File: src/rtl/spi_pkg.sv
// SPI master shared types and constants.
// FSM state encoding and transfer sizing.
package spi_pkg;

  typedef enum logic [2:0] {
    IDLE,
    SETUP,
    TRANSFER,
    HOLD,
    FINISH
  } state_e;

  localparam int BITS_PER_XFER = 8;
  localparam int DIV_W = 8;
  localparam int EDGE_W = $clog2(2 * BITS_PER_XFER);
  localparam logic [EDGE_W-1:0] LAST_EDGE =
    EDGE_W'(2 * BITS_PER_XFER - 1);

endpackage

File: src/rtl/spi_clk_gen.sv
// SCLK half-period counter for the SPI master.
// Emits a one-cycle tick at the end of each half-period.
module spi_clk_gen
  import spi_pkg::*;
#(
  parameter int unsigned DIV_HALF = 2
) (
  input  logic clk,
  input  logic rst_n,
  input  logic en,
  input  logic reload,
  output logic tick
);

  localparam logic [DIV_W-1:0] LAST = DIV_W'(DIV_HALF - 1);

  logic [DIV_W-1:0] cnt_q;
  logic [DIV_W-1:0] cnt_d;

  // Wrap at LAST; restart from zero on every state entry or when idle.
  always_comb begin
    tick  = en && (cnt_q == LAST);
    cnt_d = cnt_q + 1'b1;
    if (!en || reload || tick) begin
      cnt_d = '0;
    end
  end

  // Counter register.
  always_ff @(posedge clk or negedge rst_n) begin
    if (!rst_n) begin
      cnt_q <= '0;
    end else begin
      cnt_q <= cnt_d;
    end
  end

endmodule

File: src/rtl/spi_master_ctrl.sv
// SPI mode-0 master, LSB first, one byte per transfer.
// Optional one-entry TX holding buffer: SPI_TX_BUFFER_EN.
module spi_master_ctrl
  import spi_pkg::*;
#(
  parameter int unsigned DIV_HALF = 2
) (
  input  logic       CLK,
  input  logic       CLR_N,
  input  logic       START,
  input  logic       ABORT,
  input  logic [7:0] TX_DATA,
  input  logic       MISO,
  output logic       SCLK,
  output logic       MOSI,
  output logic       CS_N,
  output logic [7:0] RX_DATA,
  output logic       BUSY,
  output logic       DONE,
  output logic       BUF_FULL
);

  state_e state_q, state_d;
  logic sclk_q, sclk_d;
  logic cs_n_q, cs_n_d;
  logic busy_q, busy_d;
  logic done_q, done_d;
  logic [7:0] rx_q, rx_d;
  logic [7:0] tx_sh_q, tx_sh_d;
  logic [7:0] rx_sh_q, rx_sh_d;
  logic [EDGE_W-1:0] edge_q, edge_d;
  logic tick;
  logic reload;
  logic abort_hit;
`ifdef SPI_TX_BUFFER_EN
  logic [7:0] buf_q, buf_d;
  logic buf_full_q, buf_full_d;
`endif

  spi_clk_gen #(
    .DIV_HALF(DIV_HALF)
  ) u_clk_gen (
    .clk   (CLK),
    .rst_n (CLR_N),
    .en    (busy_q),
    .reload(reload),
    .tick  (tick)
  );

  assign abort_hit = ABORT &&
    (state_q inside {SETUP, TRANSFER, HOLD});

  // Next-state and datapath decode.
  always_comb begin
    state_d = state_q;
    sclk_d  = sclk_q;
    cs_n_d  = cs_n_q;
    done_d  = 1'b0;
    rx_d    = rx_q;
    tx_sh_d = tx_sh_q;
    rx_sh_d = rx_sh_q;
    edge_d  = edge_q;
`ifdef SPI_TX_BUFFER_EN
    buf_d      = buf_q;
    buf_full_d = buf_full_q;
    if (START && busy_q && !buf_full_q &&
        state_q != FINISH) begin
      buf_d      = TX_DATA;
      buf_full_d = 1'b1;
    end
`endif
    if (abort_hit) begin
      state_d = IDLE;
      sclk_d  = 1'b0;
      cs_n_d  = 1'b1;
      tx_sh_d = '0;
`ifdef SPI_TX_BUFFER_EN
      buf_full_d = 1'b0;
`endif
    end else begin
      unique case (state_q)
        IDLE: begin
          if (START) begin
            state_d = SETUP;
            cs_n_d  = 1'b0;
            tx_sh_d = TX_DATA;
            rx_sh_d = '0;
            edge_d  = '0;
          end
        end
        SETUP: begin
          if (tick) begin
            state_d = TRANSFER;
            edge_d  = '0;
          end
        end
        TRANSFER: begin
          if (tick) begin
            sclk_d = ~sclk_q;
            edge_d = edge_q + 1'b1;
            if (!edge_q[0]) begin
              rx_sh_d = {MISO, rx_sh_q[7:1]};
            end else if (edge_q != LAST_EDGE) begin
              tx_sh_d = {1'b0, tx_sh_q[7:1]};
            end
            if (edge_q == LAST_EDGE) begin
              state_d = HOLD;
            end
          end
        end
        HOLD: begin
          if (tick) begin
            state_d = FINISH;
            done_d  = 1'b1;
            rx_d    = rx_sh_q;
`ifdef SPI_TX_BUFFER_EN
            cs_n_d  = ~buf_full_d;
`else
            cs_n_d  = 1'b1;
`endif
          end
        end
        FINISH: begin
          state_d = IDLE;
`ifdef SPI_TX_BUFFER_EN
          if (buf_full_q) begin
            state_d    = SETUP;
            cs_n_d     = 1'b0;
            tx_sh_d    = buf_q;
            buf_full_d = 1'b0;
            rx_sh_d    = '0;
            edge_d     = '0;
          end else if (START) begin
            state_d = SETUP;
            cs_n_d  = 1'b0;
            tx_sh_d = TX_DATA;
            rx_sh_d = '0;
            edge_d  = '0;
          end
`endif
        end
      endcase
    end
    busy_d = (state_d != IDLE);
    reload = (state_d != state_q);
  end

  // FSM and registered outputs.
  always_ff @(posedge CLK or negedge CLR_N) begin
    if (!CLR_N) begin
      state_q <= IDLE;
      sclk_q  <= 1'b0;
      cs_n_q  <= 1'b1;
      busy_q  <= 1'b0;
      done_q  <= 1'b0;
      rx_q    <= '0;
      tx_sh_q <= '0;
      rx_sh_q <= '0;
      edge_q  <= '0;
`ifdef SPI_TX_BUFFER_EN
      buf_q      <= '0;
      buf_full_q <= 1'b0;
`endif
    end else begin
      state_q <= state_d;
      sclk_q  <= sclk_d;
      cs_n_q  <= cs_n_d;
      busy_q  <= busy_d;
      done_q  <= done_d;
      rx_q    <= rx_d;
      tx_sh_q <= tx_sh_d;
      rx_sh_q <= rx_sh_d;
      edge_q  <= edge_d;
`ifdef SPI_TX_BUFFER_EN
      buf_q      <= buf_d;
      buf_full_q <= buf_full_d;
`endif
    end
  end

  assign SCLK    = sclk_q;
  assign MOSI    = tx_sh_q[0];
  assign CS_N    = cs_n_q;
  assign RX_DATA = rx_q;
  assign BUSY    = busy_q;
  assign DONE    = done_q;
`ifdef SPI_TX_BUFFER_EN
  assign BUF_FULL = buf_full_q;
`else
  assign BUF_FULL = 1'b0;
`endif

endmodule
File: config.mk
export PLATFORM = ihp-sg13g2
export DESIGN_NAME = spi_master_ctrl
export DESIGN_NICKNAME = d
export VERILOG_FILES = /design/src/rtl/spi_pkg.sv /design/src/rtl/spi_clk_gen.sv /design/src/rtl/spi_master_ctrl.sv
export SDC_FILE = /design/constraint.sdc
export NUM_CORES = 1
export LEC_CHECK = 0
export ABC_AREA = 1
export BUFFER_PORTS_ARGS = -buffer_cell sg13g2_buf_2
export CORE_ASPECT_RATIO = 1.25
export CORE_MARGIN = 18
export CORE_UTILIZATION = 57
export CTS_CLUSTER_SIZE = 4
export DETAILED_ROUTE_END_ITERATION = 10
export PLACE_DENSITY = 0.79
export SYNTH_ARGS = -nofsm -noshare
export SYNTH_HDL_FRONTEND = slang
export SYNTH_HIERARCHICAL = 1
export SYNTH_SLANG_ARGS = --single-unit
File: constraint.sdc
create_clock -name CLK -period 1.98 [get_ports CLK]
set_clock_uncertainty 0.2 [all_clocks]
set_input_delay 0.099 -clock CLK [delete_from_list [all_inputs] [get_ports CLK]]
set_output_delay 0.099 -clock CLK [all_outputs]
set_load 0.02 [all_outputs]
# Word level (Yosys, flattened, before mapping)

Cells that the tools add are included.

$add $sub $neg: 2
Equal/unequal tests: 17
Mux-type cells: 32
Bitwise gates (word level): 2
Reduce and logical (&&, ||, !) cells: 20

Operator list:

| cell                | number |
|---|---|
| $mux 8              | 9 |
| $pmux 8 s2          | 2 |
| $mux 3              | 6 |
| $pmux 3 s5          | 1 |
| $reduce_and 5->1    | 3 |
| $reduce_bool 3->1   | 5 |
| $mux 4              | 3 |
| $ne 3x3->1 const B  | 4 |
| $pmux 4 s3          | 1 |
| $mux 1              | 9 |
| $add 8x1->8 const B | 1 |
| $eq 8x1->1 const B  | 1 |
| $ne 2x2->1 const B  | 4 |
| $eq 3x2->1 const B  | 2 |
| $reduce_and 3->1    | 2 |
| $reduce_bool 2->1   | 3 |
| $add 4x1->4 const B | 1 |
| $eq 4x4->1 const B  | 1 |
| $ne 4x4->1 const B  | 1 |
| $eq 3x1->1 const B  | 1 |
| $eq 3x3->1 const B  | 1 |
| $logic_not 3->1     | 1 |
| $ne 3x2->1 const B  | 1 |
| $ne 3x3->1          | 1 |
| other kinds (6)     | 9 |

Register bits after elaboration: 43
Bits of input ports: 13
Output and inout port bits: 14
Word-level logic and storage cells: 83

# Depth between registers and ports, before layout

Gate-level depths: netlist of run 1.

Depth in word-level cells: 9
Gate-level depth with buffers: 20
Depth with buffers taken out: 20

# By module

Netlist of run 1, hierarchy kept.

Modules (own cells, without submodules):

| module          | times used | cells an instance | area each (um^2) | sequential area each (um^2) |
|---|---|---|---|---|
| spi_master_ctrl | 1          | 206               | 3171.6           | 1714.6 |
| spi_clk_gen     | 1          | 52                | 736.6            | 391.9 |

# Least setup slack after synthesis of run 1

Ideal clock, no wire load.

Kind: reg-to-reg
Start: register u_clk_gen.cnt_q[3]
End: register u_clk_gen.cnt_q[1]
Library setup time: 131 ps
Arrival time: 1302 ps
Required time: 1649 ps
Path slack: 346 ps
Cell stages (with the launch flop): 20
Buffers on the path: 0
Clock period less this slack: 1634 ps
Path through: dfrbpq_1 > inv_1 > nand2_1 > nor3_1 > nand2b_1 > inv_1 > inv_1 > o21ai_1 > nand2_1 > nand2_1 > nand2_1 > inv_1 > nor2_1 > nor2_1 > nand2_1 > inv_1 > nand2_1 > nor2_1 > inv_1 > nor3_1

Longest elaborated chain between the ends: 9
Elaborated cells between the ends (all ways): 11
Those cells by class: eq/ne: 2; mux: 6; reduce/logical: 3

Ends and longest elaborated chain:

| element                           | RTL line                                                             | source |
|---|---|---|
| start: declaration                | spi_clk_gen.sv:17                                                    | `logic [DIV_W-1:0] cnt_q;` |
| start signal: assignment          | spi_clk_gen.sv:34                                                    | `cnt_q <= cnt_d;` |
| $eq 8x1->1 (*)                    | spi_clk_gen.sv:22                                                    | `tick = en && (cnt_q == LAST);` |
| $logic_and 1x1->1 (*)             | spi_clk_gen.sv:22                                                    |  |
| via tick                          | spi_master_ctrl.sv:32                                                | `logic tick;` |
| $mux 3, on equally long branches  | spi_master_ctrl.sv:112, spi_master_ctrl.sv:92, spi_master_ctrl.sv:98 |  |
| $pmux 3 s5 (*)                    | spi_master_ctrl.sv:81                                                | `unique case (state_q)` |
| $mux 3 (*)                        | spi_master_ctrl.sv:72                                                | `if (abort_hit) begin` |
| via state_d[1]                    | spi_master_ctrl.sv:23                                                | `state_e state_q, state_d;` |
| $ne 3x3->1 (*)                    | spi_master_ctrl.sv:145                                               | `reload = (state_d != state_q);` |
| via reload                        | spi_master_ctrl.sv:33                                                | `logic reload;` |
| $logic_or 1x1->1 (*) (2 in a row) | spi_clk_gen.sv:24                                                    | `if (!en \|\| reload \|\| tick) begin` |
| $mux 8 (*)                        | spi_clk_gen.sv:24                                                    |  |
| via u_clk_gen.cnt_d[1]            | spi_clk_gen.sv:18                                                    | `logic [DIV_W-1:0] cnt_d;` |

The timed path passes the listed nets; every way through them passes the cells marked *.
A chain may end at the register's enable or synchronous reset.

# Worst setup path after layout of run 1

Start: register u_clk_gen.cnt_q[3]
End: register rx_q[2], in the netlist RX_DATA[2]

Longest elaborated chain between the ends: 3

Ends and longest elaborated chain:

| element                           | RTL line               | source |
|---|---|---|
| $eq 8x1->1                        | spi_clk_gen.sv:22      |  |
| $logic_and 1x1->1                 | spi_clk_gen.sv:22      |  |
| via tick                          | spi_master_ctrl.sv:32  |  |
| $reduce_and 3->1 (no source line) | -                      |  |
| end signal: assignment            | spi_master_ctrl.sv:170 | `rx_q <= rx_d;` |
| end: declaration                  | spi_master_ctrl.sv:28  | `logic [7:0] rx_q, rx_d;` |

The timed path passes the listed nets, and every way through them passes these cells.

==> results of run 1 <==
[flip-flops by register name, indices dropped and copies added (netlist names)]
signal           flops
RX_DATA              8
rx_sh_q              8
tx_sh_q              8
u_clk_gen/cnt_q      8
edge_q               4
state_q              3
BUSY                 1
CS_N                 1
DONE                 1
SCLK                 1
[through the flow]
| step | instances | power (mW) | hold slack (ns) |
|---|---|---|---|
| floorplan | 258 | 2.00 | -0.00399 |
| global placement | 294 | 2.19 | 0.0727 |
| detailed placement | 294 | 2.21 | 0.0790 |
| CTS | 319 | 2.58 | 0.0264 |
| global route | 319 | 2.72 | 0.0335 |
| finish | 319 | 2.57 | 0.0411 |
[area by class of cell]
class                           instances  area [um^2]  share of cell area, %
Timing Repair Buffer                   51          517                   11.3
Inverter                               32          185                   4.06
Clock buffer                            9          131                   2.87
Tie cell                                1         7.26                  0.159
Sequential cell                        43         2110                   46.2
Multi-Input combinational cell        178         1580                   34.8
Clock inverter                          5         27.2                  0.597
[kinds of logic (layout without fill, tap and decap cells)]
| family | after synthesis | count (layout) | share of synthesized area, % |
|---|---|---|---|
| AO/OA/AOI/OAI | 27 | 27 | 6.41 |
| XOR/XNOR | 1 | 1 | 0.371 |
| buffers and inverters | 36 | 97 | 5.48 |
| flip-flops | 43 | 43 | 53.9 |
| multiplexers | 8 | 8 | 3.71 |
| other | 1 | 1 | 0.186 |
| AND/OR/NAND/NOR | 142 | 142 | 29.9 |
[power by group through the flow]
| stage | sequential, mW | clock (mW) | combinational [mW] |
|---|---|---|---|
| finish | 1.47 | 0.361 | 0.734 |
| global route | 1.48 | 0.407 | 0.832 |
| CTS | 1.47 | 0.375 | 0.733 |
| detailed placement | 1.49 | 0 | 0.719 |
| global placement | 1.49 | 0 | 0.707 |
| floorplan | 1.49 | 0 | 0.512 |
[placed cells by master, fill, tap and decap left out]
| cell type | synthesis | final |
|---|---|---|
| a21oi_2 | 1 | 1 |
| nand3_1 | 18 | 18 |
| o21ai_1 | 23 | 23 |
| xor2_1 | 1 | 1 |
| and3_2 | 1 | 1 |
| nand3b_1 | 2 | 2 |
| inv_4 | 1 | 1 |
| nor2b_2 | 1 | 1 |
| nand2b_1 | 4 | 4 |
| nand2_1 | 78 | 78 |
| mux2_1 | 8 | 8 |
| inv_2 | 1 | 3 |
| nor3_2 | 2 | 2 |
| nand2_2 | 5 | 5 |
| buf_4 | 0 | 9 |
| tielo | 1 | 1 |
| dfrbpq_1 | 43 | 43 |
| nor2b_1 | 1 | 1 |
| nand4_1 | 2 | 2 |
| nand2b_2 | 1 | 1 |
| and2_1 | 1 | 1 |
| nor2_2 | 3 | 4 |
| inv_1 | 30 | 33 |
| nor2_1 | 16 | 15 |
| nor3_1 | 7 | 7 |
| a21oi_1 | 3 | 3 |
| dlygate4sd3_1 | 0 | 11 |
| buf_1 | 2 | 14 |
| buf_2 | 2 | 26 |
[repair_timing]
action                                  4_1_cts  5_1_grt
endpoints found under the setup margin        0        7
hold buffers                                 11        0
hold endpoints to repair                     16        0
resized for setup                             0        3
[routing by layer]
| metal | vias to the layer above | track usage [%] |
|---|---|---|
| Metal3 | 18 | 8.70 |
| Metal5 | - | 0 |
| Metal2 | 689 | 16.5 |
| Metal1 | 973 | - |
| Metal4 | 0 | 0 |
[how the worst max path moves through the flow]
stage                               to  slack [ns]               start
floorplan           u_clk_gen/cnt_q[1]        0.35  u_clk_gen/cnt_q[3]
global route        u_clk_gen/cnt_q[1]        0.01  u_clk_gen/cnt_q[7]
CTS                 u_clk_gen/cnt_q[2]        0.17  u_clk_gen/cnt_q[5]
finish                      RX_DATA[2]        0.22  u_clk_gen/cnt_q[3]
detailed placement  u_clk_gen/cnt_q[2]        0.19  u_clk_gen/cnt_q[3]
global placement    u_clk_gen/cnt_q[3]        0.23  u_clk_gen/cnt_q[4]
[worst min-delay path, delay by kind of cell]
family	cells	cell delay, ns
compound gates	1	0.06
buf+inv	2	0.12
simple gates	2	0.17
==> out/results.ini, run 1 <==
[critical_path]
cp-end-kind = register
cpMaxStageDelayCell = nand4_1
worstPathArrival_ns = 1.66
r2r-start = u_clk_gen/cnt_q[3]
rr_worst_depth = 11
path_buf_inv = 3
worstReg2RegEnd = RX_DATA[2]
cp_max_fo = 8
critical-path-max-stage-delay_ns = 0.20
cp.depth = 11
critPathKind = register to register
r2r_setup_slack_ns = 0.22
cp_top_family = simple AND/OR/NAND/NOR gates
start_kind = register
cp_cell_sequence = inv_1 > nand2_1 > nor3_1 > nand2b_1 > inv_1 > nand4_1 > nand2_1 > nand2_1 > nor2_1 > buf_2 > mux2_1
cp_common_cell = nand2_1
critical_path_required_ns = 1.89

[power_and_ir_drop]
p_seq_share_pct = 57.3
p_clk_share_pct = 14.1
p_leak_nw = 157
switching_power_mw = 0.723
intPower_mw = 1.84
power_density_mw_per_mm2 = 563
vdd_drop_max_mv = 5.59
p_comb_share_pct = 28.6
p_sw_share_pct = 28.2

[synth]
synth.distinct_cells = 27
yosys_warnings = 4
syn_area_mm2 = 0.00391
ys_ff_latch = 43
syn_avg_cell_area_um2 = 15.1
synth_cells = 258
ys_dominant_reg_cell = dfrbpq_1
synth.top_cell.area_share_pct = 53.9
synthTopCellsByArea = dfrbpq_1 54%, nand2_1 14%, o21ai_1 5.3%, inv_1 4.2%, nand3_1 4.2%
synth.most_common_cell = nand2_1
seq_area_frac_synth_pct = 53.9
netlist_top_cells_count = 78 x nand2_1, 43 x dfrbpq_1, 30 x inv_1, 23 x o21ai_1, 18 x nand3_1
syn_nets = 271
yosys.area.top_type = dfrbpq_1

[finish]
finalInstanceArea_mm2 = 0.00456
diodes = 0
fin_nets = 329
postLayoutCoreUtil_pct = 68.4
syn_to_final_growth_pct = 16.6
nFillCells = 322
drive_gt1_share_pct = 16.9

[timing]
setup_viol = 0
drv_fanout = 0
fin_setup_tns_ns = 0
worst_slew_pin_slew_ns = 0.236
slew_headroom_pct = 90.6
layout_setup_ws_ns = 0.224
finalCritPeriodShare_pct = 88.7
rsz0062_at_grt = false
post-route-min-period_ns = 1.76
hold_violations = 0
max_freq_mhz = 569
final_max_slew_viol_count = 0

[worst_hold_path]
hold_path_depth = 5
holdPathEnd = CS_N
min_path_type = input pin to register
hold_path.startpoint = START

[global_routing]
grt_max_degree = 9
antenna_found_initial = 0
grt_usage_pct = 6.01
overflow = 0
grt_pass1_vias = 1668
grt_pass1_wl_um = 9300

[cts]
htree_num_levels = 3
cts_tree = done
clockBufferDepth = 2
numCtsBuffers = 9
root_buffer = buf_4
worstSkewPairLatency_ns = 0.23
cts.sinks = 43
cts.clk_slew.worst_paths_ns = 0.04
cts_setup_buffers = 0

[detailed_routing]
drtPass1Iterations = 4
drcViolationCount = 0
wl_metal4_um = 77
metal2_length_um = 3210
metal3_length_um = 2340
top_layer_used = Metal4
routed_wl_um = 5630
initialDrtViolationCount = 84
via_per_inst = 5.27
ant_nets = 0
vias = 1680
post_drt_wl_per_cell_um = 17.7

[placement]
io_buffers = 25
hpwl_um = 4270
place_ws_ns = 0.189
place_area_mm2 = 0.00421
place.gp.congestion = 0.467

[floorplan]
dieArea_mm2 = 0.0142
taps = 0
row_count = 24
die_y_um = 129
die_w_um = 110
coreArea_mm2 = 0.00666
io-pin-count = 27
initial_core_util_pct = 58.7

[flow_run]
cap_violations = 0

[run_status]
status = complete, no violations

Power figures use the tool's default switching activity.
==> run 2: changes to the inputs <==
==> constraint.sdc (replaced) <==
create_clock -name CLK -period 1.98 [get_ports CLK]
set_clock_uncertainty 0.2 [all_clocks]
set_input_delay 0 -clock CLK [delete_from_list [all_inputs] [get_ports CLK]]
set_output_delay 0 -clock CLK [all_outputs]
set_load 0.02 [all_outputs]
==> out/results.ini, run 2 (synthesis gave the netlist of run 1 again) <==
[critical_path]
worstReg2RegEnd = tx_sh_q[4]
cp_max_fo = 8
critical_path_required_ns = 1.89
worstPathArrival_ns = 1.73
cpMaxStageDelayCell = dlygate4sd3_1
start_kind = register
r2r-start = state_q[0]
critPathKind = register to register
r2r_setup_slack_ns = 0.16
critical-path-max-stage-delay_ns = 0.41
path_buf_inv = 3
cp_top_family = buffers and inverters
cp_cell_sequence = nor2_2 > nor2_2 > nand2_2 > buf_1 > nand2_2 > buf_1 > o21ai_1 > dlygate4sd3_1 > nand3_1 > nand2_1
rr_worst_depth = 10
cp-end-kind = register

[run_status]
status = complete, no violations

[cts]
cts_tree = done
clockBufferDepth = 2
root_buffer = buf_4
cts.clk_slew.worst_paths_ns = 0.05
cts.sinks = 43
worstSkewPairLatency_ns = 0.23
htree_num_levels = 3
numCtsBuffers = 9

[detailed_routing]
ant_nets = 0
drtPass1Iterations = 4
post_drt_wl_per_cell_um = 18.1
initialDrtViolationCount = 111
vias = 1761
via_per_inst = 5.39
routed_wl_um = 5940
drcViolationCount = 0

[floorplan]
row_count = 24
io-pin-count = 27
taps = 0
dieArea_mm2 = 0.0142
die_y_um = 129
coreArea_mm2 = 0.00666
die_w_um = 110
initial_core_util_pct = 58.7

[timing]
max_freq_mhz = 550
drv_fanout = 0
slew_headroom_pct = 90.6
hold_violations = 0
worst_slew_pin_slew_ns = 0.236
final_max_slew_viol_count = 0
rsz0062_at_grt = false
fin_setup_tns_ns = 0
finalCritPeriodShare_pct = 91.8
post-route-min-period_ns = 1.82
setup_viol = 0

[global_routing]
use_metal4_pct = 0
grtUsagemetal2_pct = 18.1
grt_pass1_vias = 1728
grt_usage_pct = 6.36
grt_pass1_wl_um = 9830
overflow = 0
grt.busiest_layer = Metal2
grt_max_degree = 9
metal3_usage_pct = 8.77
antenna_found_initial = 0

[power_and_ir_drop]
p_leak_nw = 152
p_comb_share_pct = 30.7
switching_power_mw = 0.742
p_clk_share_pct = 13.6
p_sw_share_pct = 28.0
vdd_drop_max_mv = 6.32
p_seq_share_pct = 55.6
power_density_mw_per_mm2 = 565
intPower_mw = 1.91

[worst_hold_path]
holdPathEnd = SCLK
min_path_type = register to register
hold_path_depth = 1
hold_path.startpoint = SCLK

[finish]
drive_gt1_share_pct = 16.5
fin_nets = 337
mostFrequentLayoutCell = nand2_1
syn_to_final_growth_pct = 20.0
final_cell_mix = 78 x nand2_1, 43 x dfrbpq_1, 33 x inv_1
diodes = 0
nFillCells = 311
postLayoutCoreUtil_pct = 70.4

[placement]
hpwl_um = 4270
place.gp.congestion = 0.467
io_buffers = 25

[flow_run]
cap_violations = 0

-- run 2: cell count changes in the layout (fill, tap and decap cells not counted) --
cell and delta:
dlygate4sd3_1 +8
-- run 2: timing repair --
action / in CTS / in global routing
setup endpoints to repair: 0 / 7
setup buffers: 0 / 0
gates resized for setup: 0 / 3
hold endpoints to repair: 20 / 0
hold buffers: 19 / 0
-- run 2: routing by layer --
layer	wire length, um	vias to the layer above
Metal1	-	989
Metal2	3360	734
Metal3	2400	38
Metal4	178	0
Metal5	0	-
-- run 2: worst reg2reg max path, stage delays in order (launching register included) --
cell           delay [ns]
dfrbpq_1             0.24
nor2_2               0.10
nor2_2               0.05
nand2_2              0.08
buf_1                0.14
nand2_2              0.06
buf_1                0.15
o21ai_1              0.13
dlygate4sd3_1        0.41
nand3_1              0.09
nand2_1              0.06
-- run 2: power groups by stage --
stage	sequential, mW	clock (mW)	combinational, mW
2_1_floorplan	1.49	0	0.512
3_3_place_gp	1.49	0	0.707
3_5_place_dp	1.49	0	0.719
4_1_cts	1.47	0.375	0.800
5_1_grt	1.49	0.407	0.910
6_report	1.47	0.361	0.814
-- run 2: final cells by class --
cell class | instances | area (um^2) | share of cell area [%]
Clock buffer | 9 | 131 | 2.79
Multi-Input combinational cell | 178 | 1580 | 33.8
Timing Repair Buffer | 59 | 648 | 13.8
Inverter | 32 | 185 | 3.95
Clock inverter | 5 | 27.2 | 0.580
Tie cell | 1 | 7.26 | 0.155
Sequential cell | 43 | 2110 | 44.9
-- run 2: how the worst max path moves through the flow --
| stage | slack (ns) | to | from | cells past startpoint |
|---|---|---|---|---|
| after floorplan | 0.35 | u_clk_gen/cnt_q[1] | u_clk_gen/cnt_q[3] | 19 |
| after global placement | 0.23 | u_clk_gen/cnt_q[3] | u_clk_gen/cnt_q[4] | 19 |
| after detailed placement | 0.19 | u_clk_gen/cnt_q[2] | u_clk_gen/cnt_q[3] | 19 |
| after CTS | 0.17 | u_clk_gen/cnt_q[2] | u_clk_gen/cnt_q[5] | 19 |
| after global routing | 0.01 | u_clk_gen/cnt_q[1] | u_clk_gen/cnt_q[7] | 19 |
| final | 0.16 | tx_sh_q[4] | state_q[0] | 10 |
-- run 2: through the flow --
| step | hold slack (ns) | area, um^2 | setup slack (ns) | instances | power, mW |
|---|---|---|---|---|---|
| floorplan | -0.103 | 3910 | 0.346 | 258 | 2.00 |
| global placement | -0.0164 | 4210 | 0.227 | 294 | 2.19 |
| detailed placement | -0.00724 | 4210 | 0.189 | 294 | 2.21 |
| CTS | 0.0916 | 4680 | 0.169 | 327 | 2.65 |
| global route | 0.109 | 4690 | 0.0129 | 327 | 2.80 |
| finish | 0.0909 | 4690 | 0.162 | 327 | 2.65 |
==> run 3: changes to the inputs <==
ABC_CLOCK_PERIOD_IN_PS = 1980   (was not set)
CTS_CLUSTER_DIAMETER = 40   (was not set)
REMOVE_ABC_BUFFERS = 1   (was not set)
==> out/results.ini, run 3 (synthesis gave the netlist of run 1 again) <==
[run_status]
status = complete, no violations

[detailed_routing]
vias = 1811
post_drt_wl_per_cell_um = 19.5
ant_nets = 0
drcViolationCount = 0
metal2_length_um = 3660
drtPass1Iterations = 4
metal3_length_um = 2490
via_per_inst = 5.56
initialDrtViolationCount = 98
routed_wl_um = 6340
wl_metal4_um = 193

[cts]
worstSkewPairLatency_ns = 0.23
numCtsBuffers = 9
cts_setup_buffers = 0
cts.sinks = 43
cts.clk_slew.worst_paths_ns = 0.05
cts_tree = done
root_buffer = buf_4
htree_num_levels = 3
clockBufferDepth = 2

[finish]
nFillCells = 310
postLayoutCoreUtil_pct = 70.3
final_cell_mix = 78 x nand2_1, 42 x dfrbpq_1, 33 x inv_1
mostFrequentLayoutCell = nand2_1
diodes = 0
drive_gt1_share_pct = 16.9
fin_cells = 326
syn_to_final_growth_pct = 19.9
fin_nets = 336

[timing]
finalCritPeriodShare_pct = 90.7
post-route-min-period_ns = 1.80
final_max_slew_viol_count = 0
max_freq_mhz = 557
drv_fanout = 0
layout_setup_ws_ns = 0.183
worst_slew_pin_slew_ns = 0.233
setup_viol = 0
fin_setup_tns_ns = 0
hold_violations = 0
slew_headroom_pct = 90.7

[critical_path]
worstPathArrival_ns = 1.69
cp-end-kind = register
cp_max_fo = 7
rr_worst_depth = 19
start_kind = register
critPathKind = register to register
critical_path_required_ns = 1.88

[global_routing]
antenna_found_initial = 0
grt_usage_pct = 6.92
overflow = 0
grt_max_degree = 9
grt_pass1_vias = 1859
grt_pass1_wl_um = 10800

[placement]
place.gp.congestion = 0.473
io_buffers = 25
hpwl_um = 4560
place_ws_ns = 0.149
dp_cells = 293

[floorplan]
io-pin-count = 27
dieArea_mm2 = 0.0142
taps = 0
row_count = 24
initial_core_util_pct = 58.7
die_w_um = 110
die_y_um = 129
coreArea_mm2 = 0.00666

[power_and_ir_drop]
vdd_drop_max_mv = 4.47
p_leak_nw = 152
power_density_mw_per_mm2 = 565
p_total_mw = 2.65

[worst_hold_path]
min_path_type = register to register
hold_path_depth = 2

[flow_run]
cap_violations = 0

run 3: final cells by class:
type                       count  area, um^2  share of cell area, %
tie                            1        7.26                  0.155
sequential                    43        2110                   45.0
multi-input combinational    178        1590                   33.9
clock inverter                 5        27.2                  0.581
timing repair buffer          58         640                   13.7
inverter                      32         185                   3.95
clock buffer                   9         131                   2.79
run 3: routing by layer:
layer	up-vias	part of all wire [%]	track usage, %
Metal5	-	0	0
Metal4	0	3.0	0
Metal3	47	39	9.48
Metal2	777	58	19.8
Metal1	987	-	-
run 3: critical path, stage by stage (launching register included):
cell and delay [ns]:
dfrbpq_1 0.18, inv_1 0.07, nand2_1 0.08, nor3_2 0.10, nand2b_1 0.07, inv_1 0.07
inv_2 0.05, o21ai_1 0.10, nand2_1 0.07, nand2_1 0.06, nand2_1 0.06, inv_1 0.05
nor2_1 0.03, nor2_1 0.06, nand2_1 0.05, inv_1 0.03, nand2_1 0.04, nor2_1 0.10
inv_2 0.09, nor3_1 0.10
run 3: power breakdown:
group | switching (mW) | internal (mW) | total [mW]
clock network | 0.188 | 0.174 | 0.362
logic | 0.491 | 0.321 | 0.812
registers | 0.0740 | 1.40 | 1.48
total | 0.753 | 1.90 | 2.65
run 3: path summary, 6_finish.rpt:
path	slack [ns]	from	endpoint
min	0.09	tx_sh_q[0]	tx_sh_q[0]
min in group asynchronous	0.12	CLR_N	edge_q[2]
min reg2reg	0.09	tx_sh_q[0]	tx_sh_q[0]
max	0.18	u_clk_gen/cnt_q[3]	u_clk_gen/cnt_q[4]
max in group asynchronous	0.95	CLR_N	tx_sh_q[3]
max reg2reg	0.18	u_clk_gen/cnt_q[3]	u_clk_gen/cnt_q[4]
run 3: metrics by stage:
stage / instance area (um^2) / hold WS, ns
6_report: 4690 / 0.0923
4_1_cts: 4670 / 0.0944
3_5_place_dp: 4200 / -0.0200
5_1_grt: 4690 / 0.0955
3_3_place_gp: 4200 / -0.0226
2_1_floorplan: 3880 / -0.103
run 3: repair_timing:
item,CTS,global route
hold endpoints to repair,27,0
gates resized for setup,0,5
endpoints found under the setup margin,0,15
hold buffers,19,0
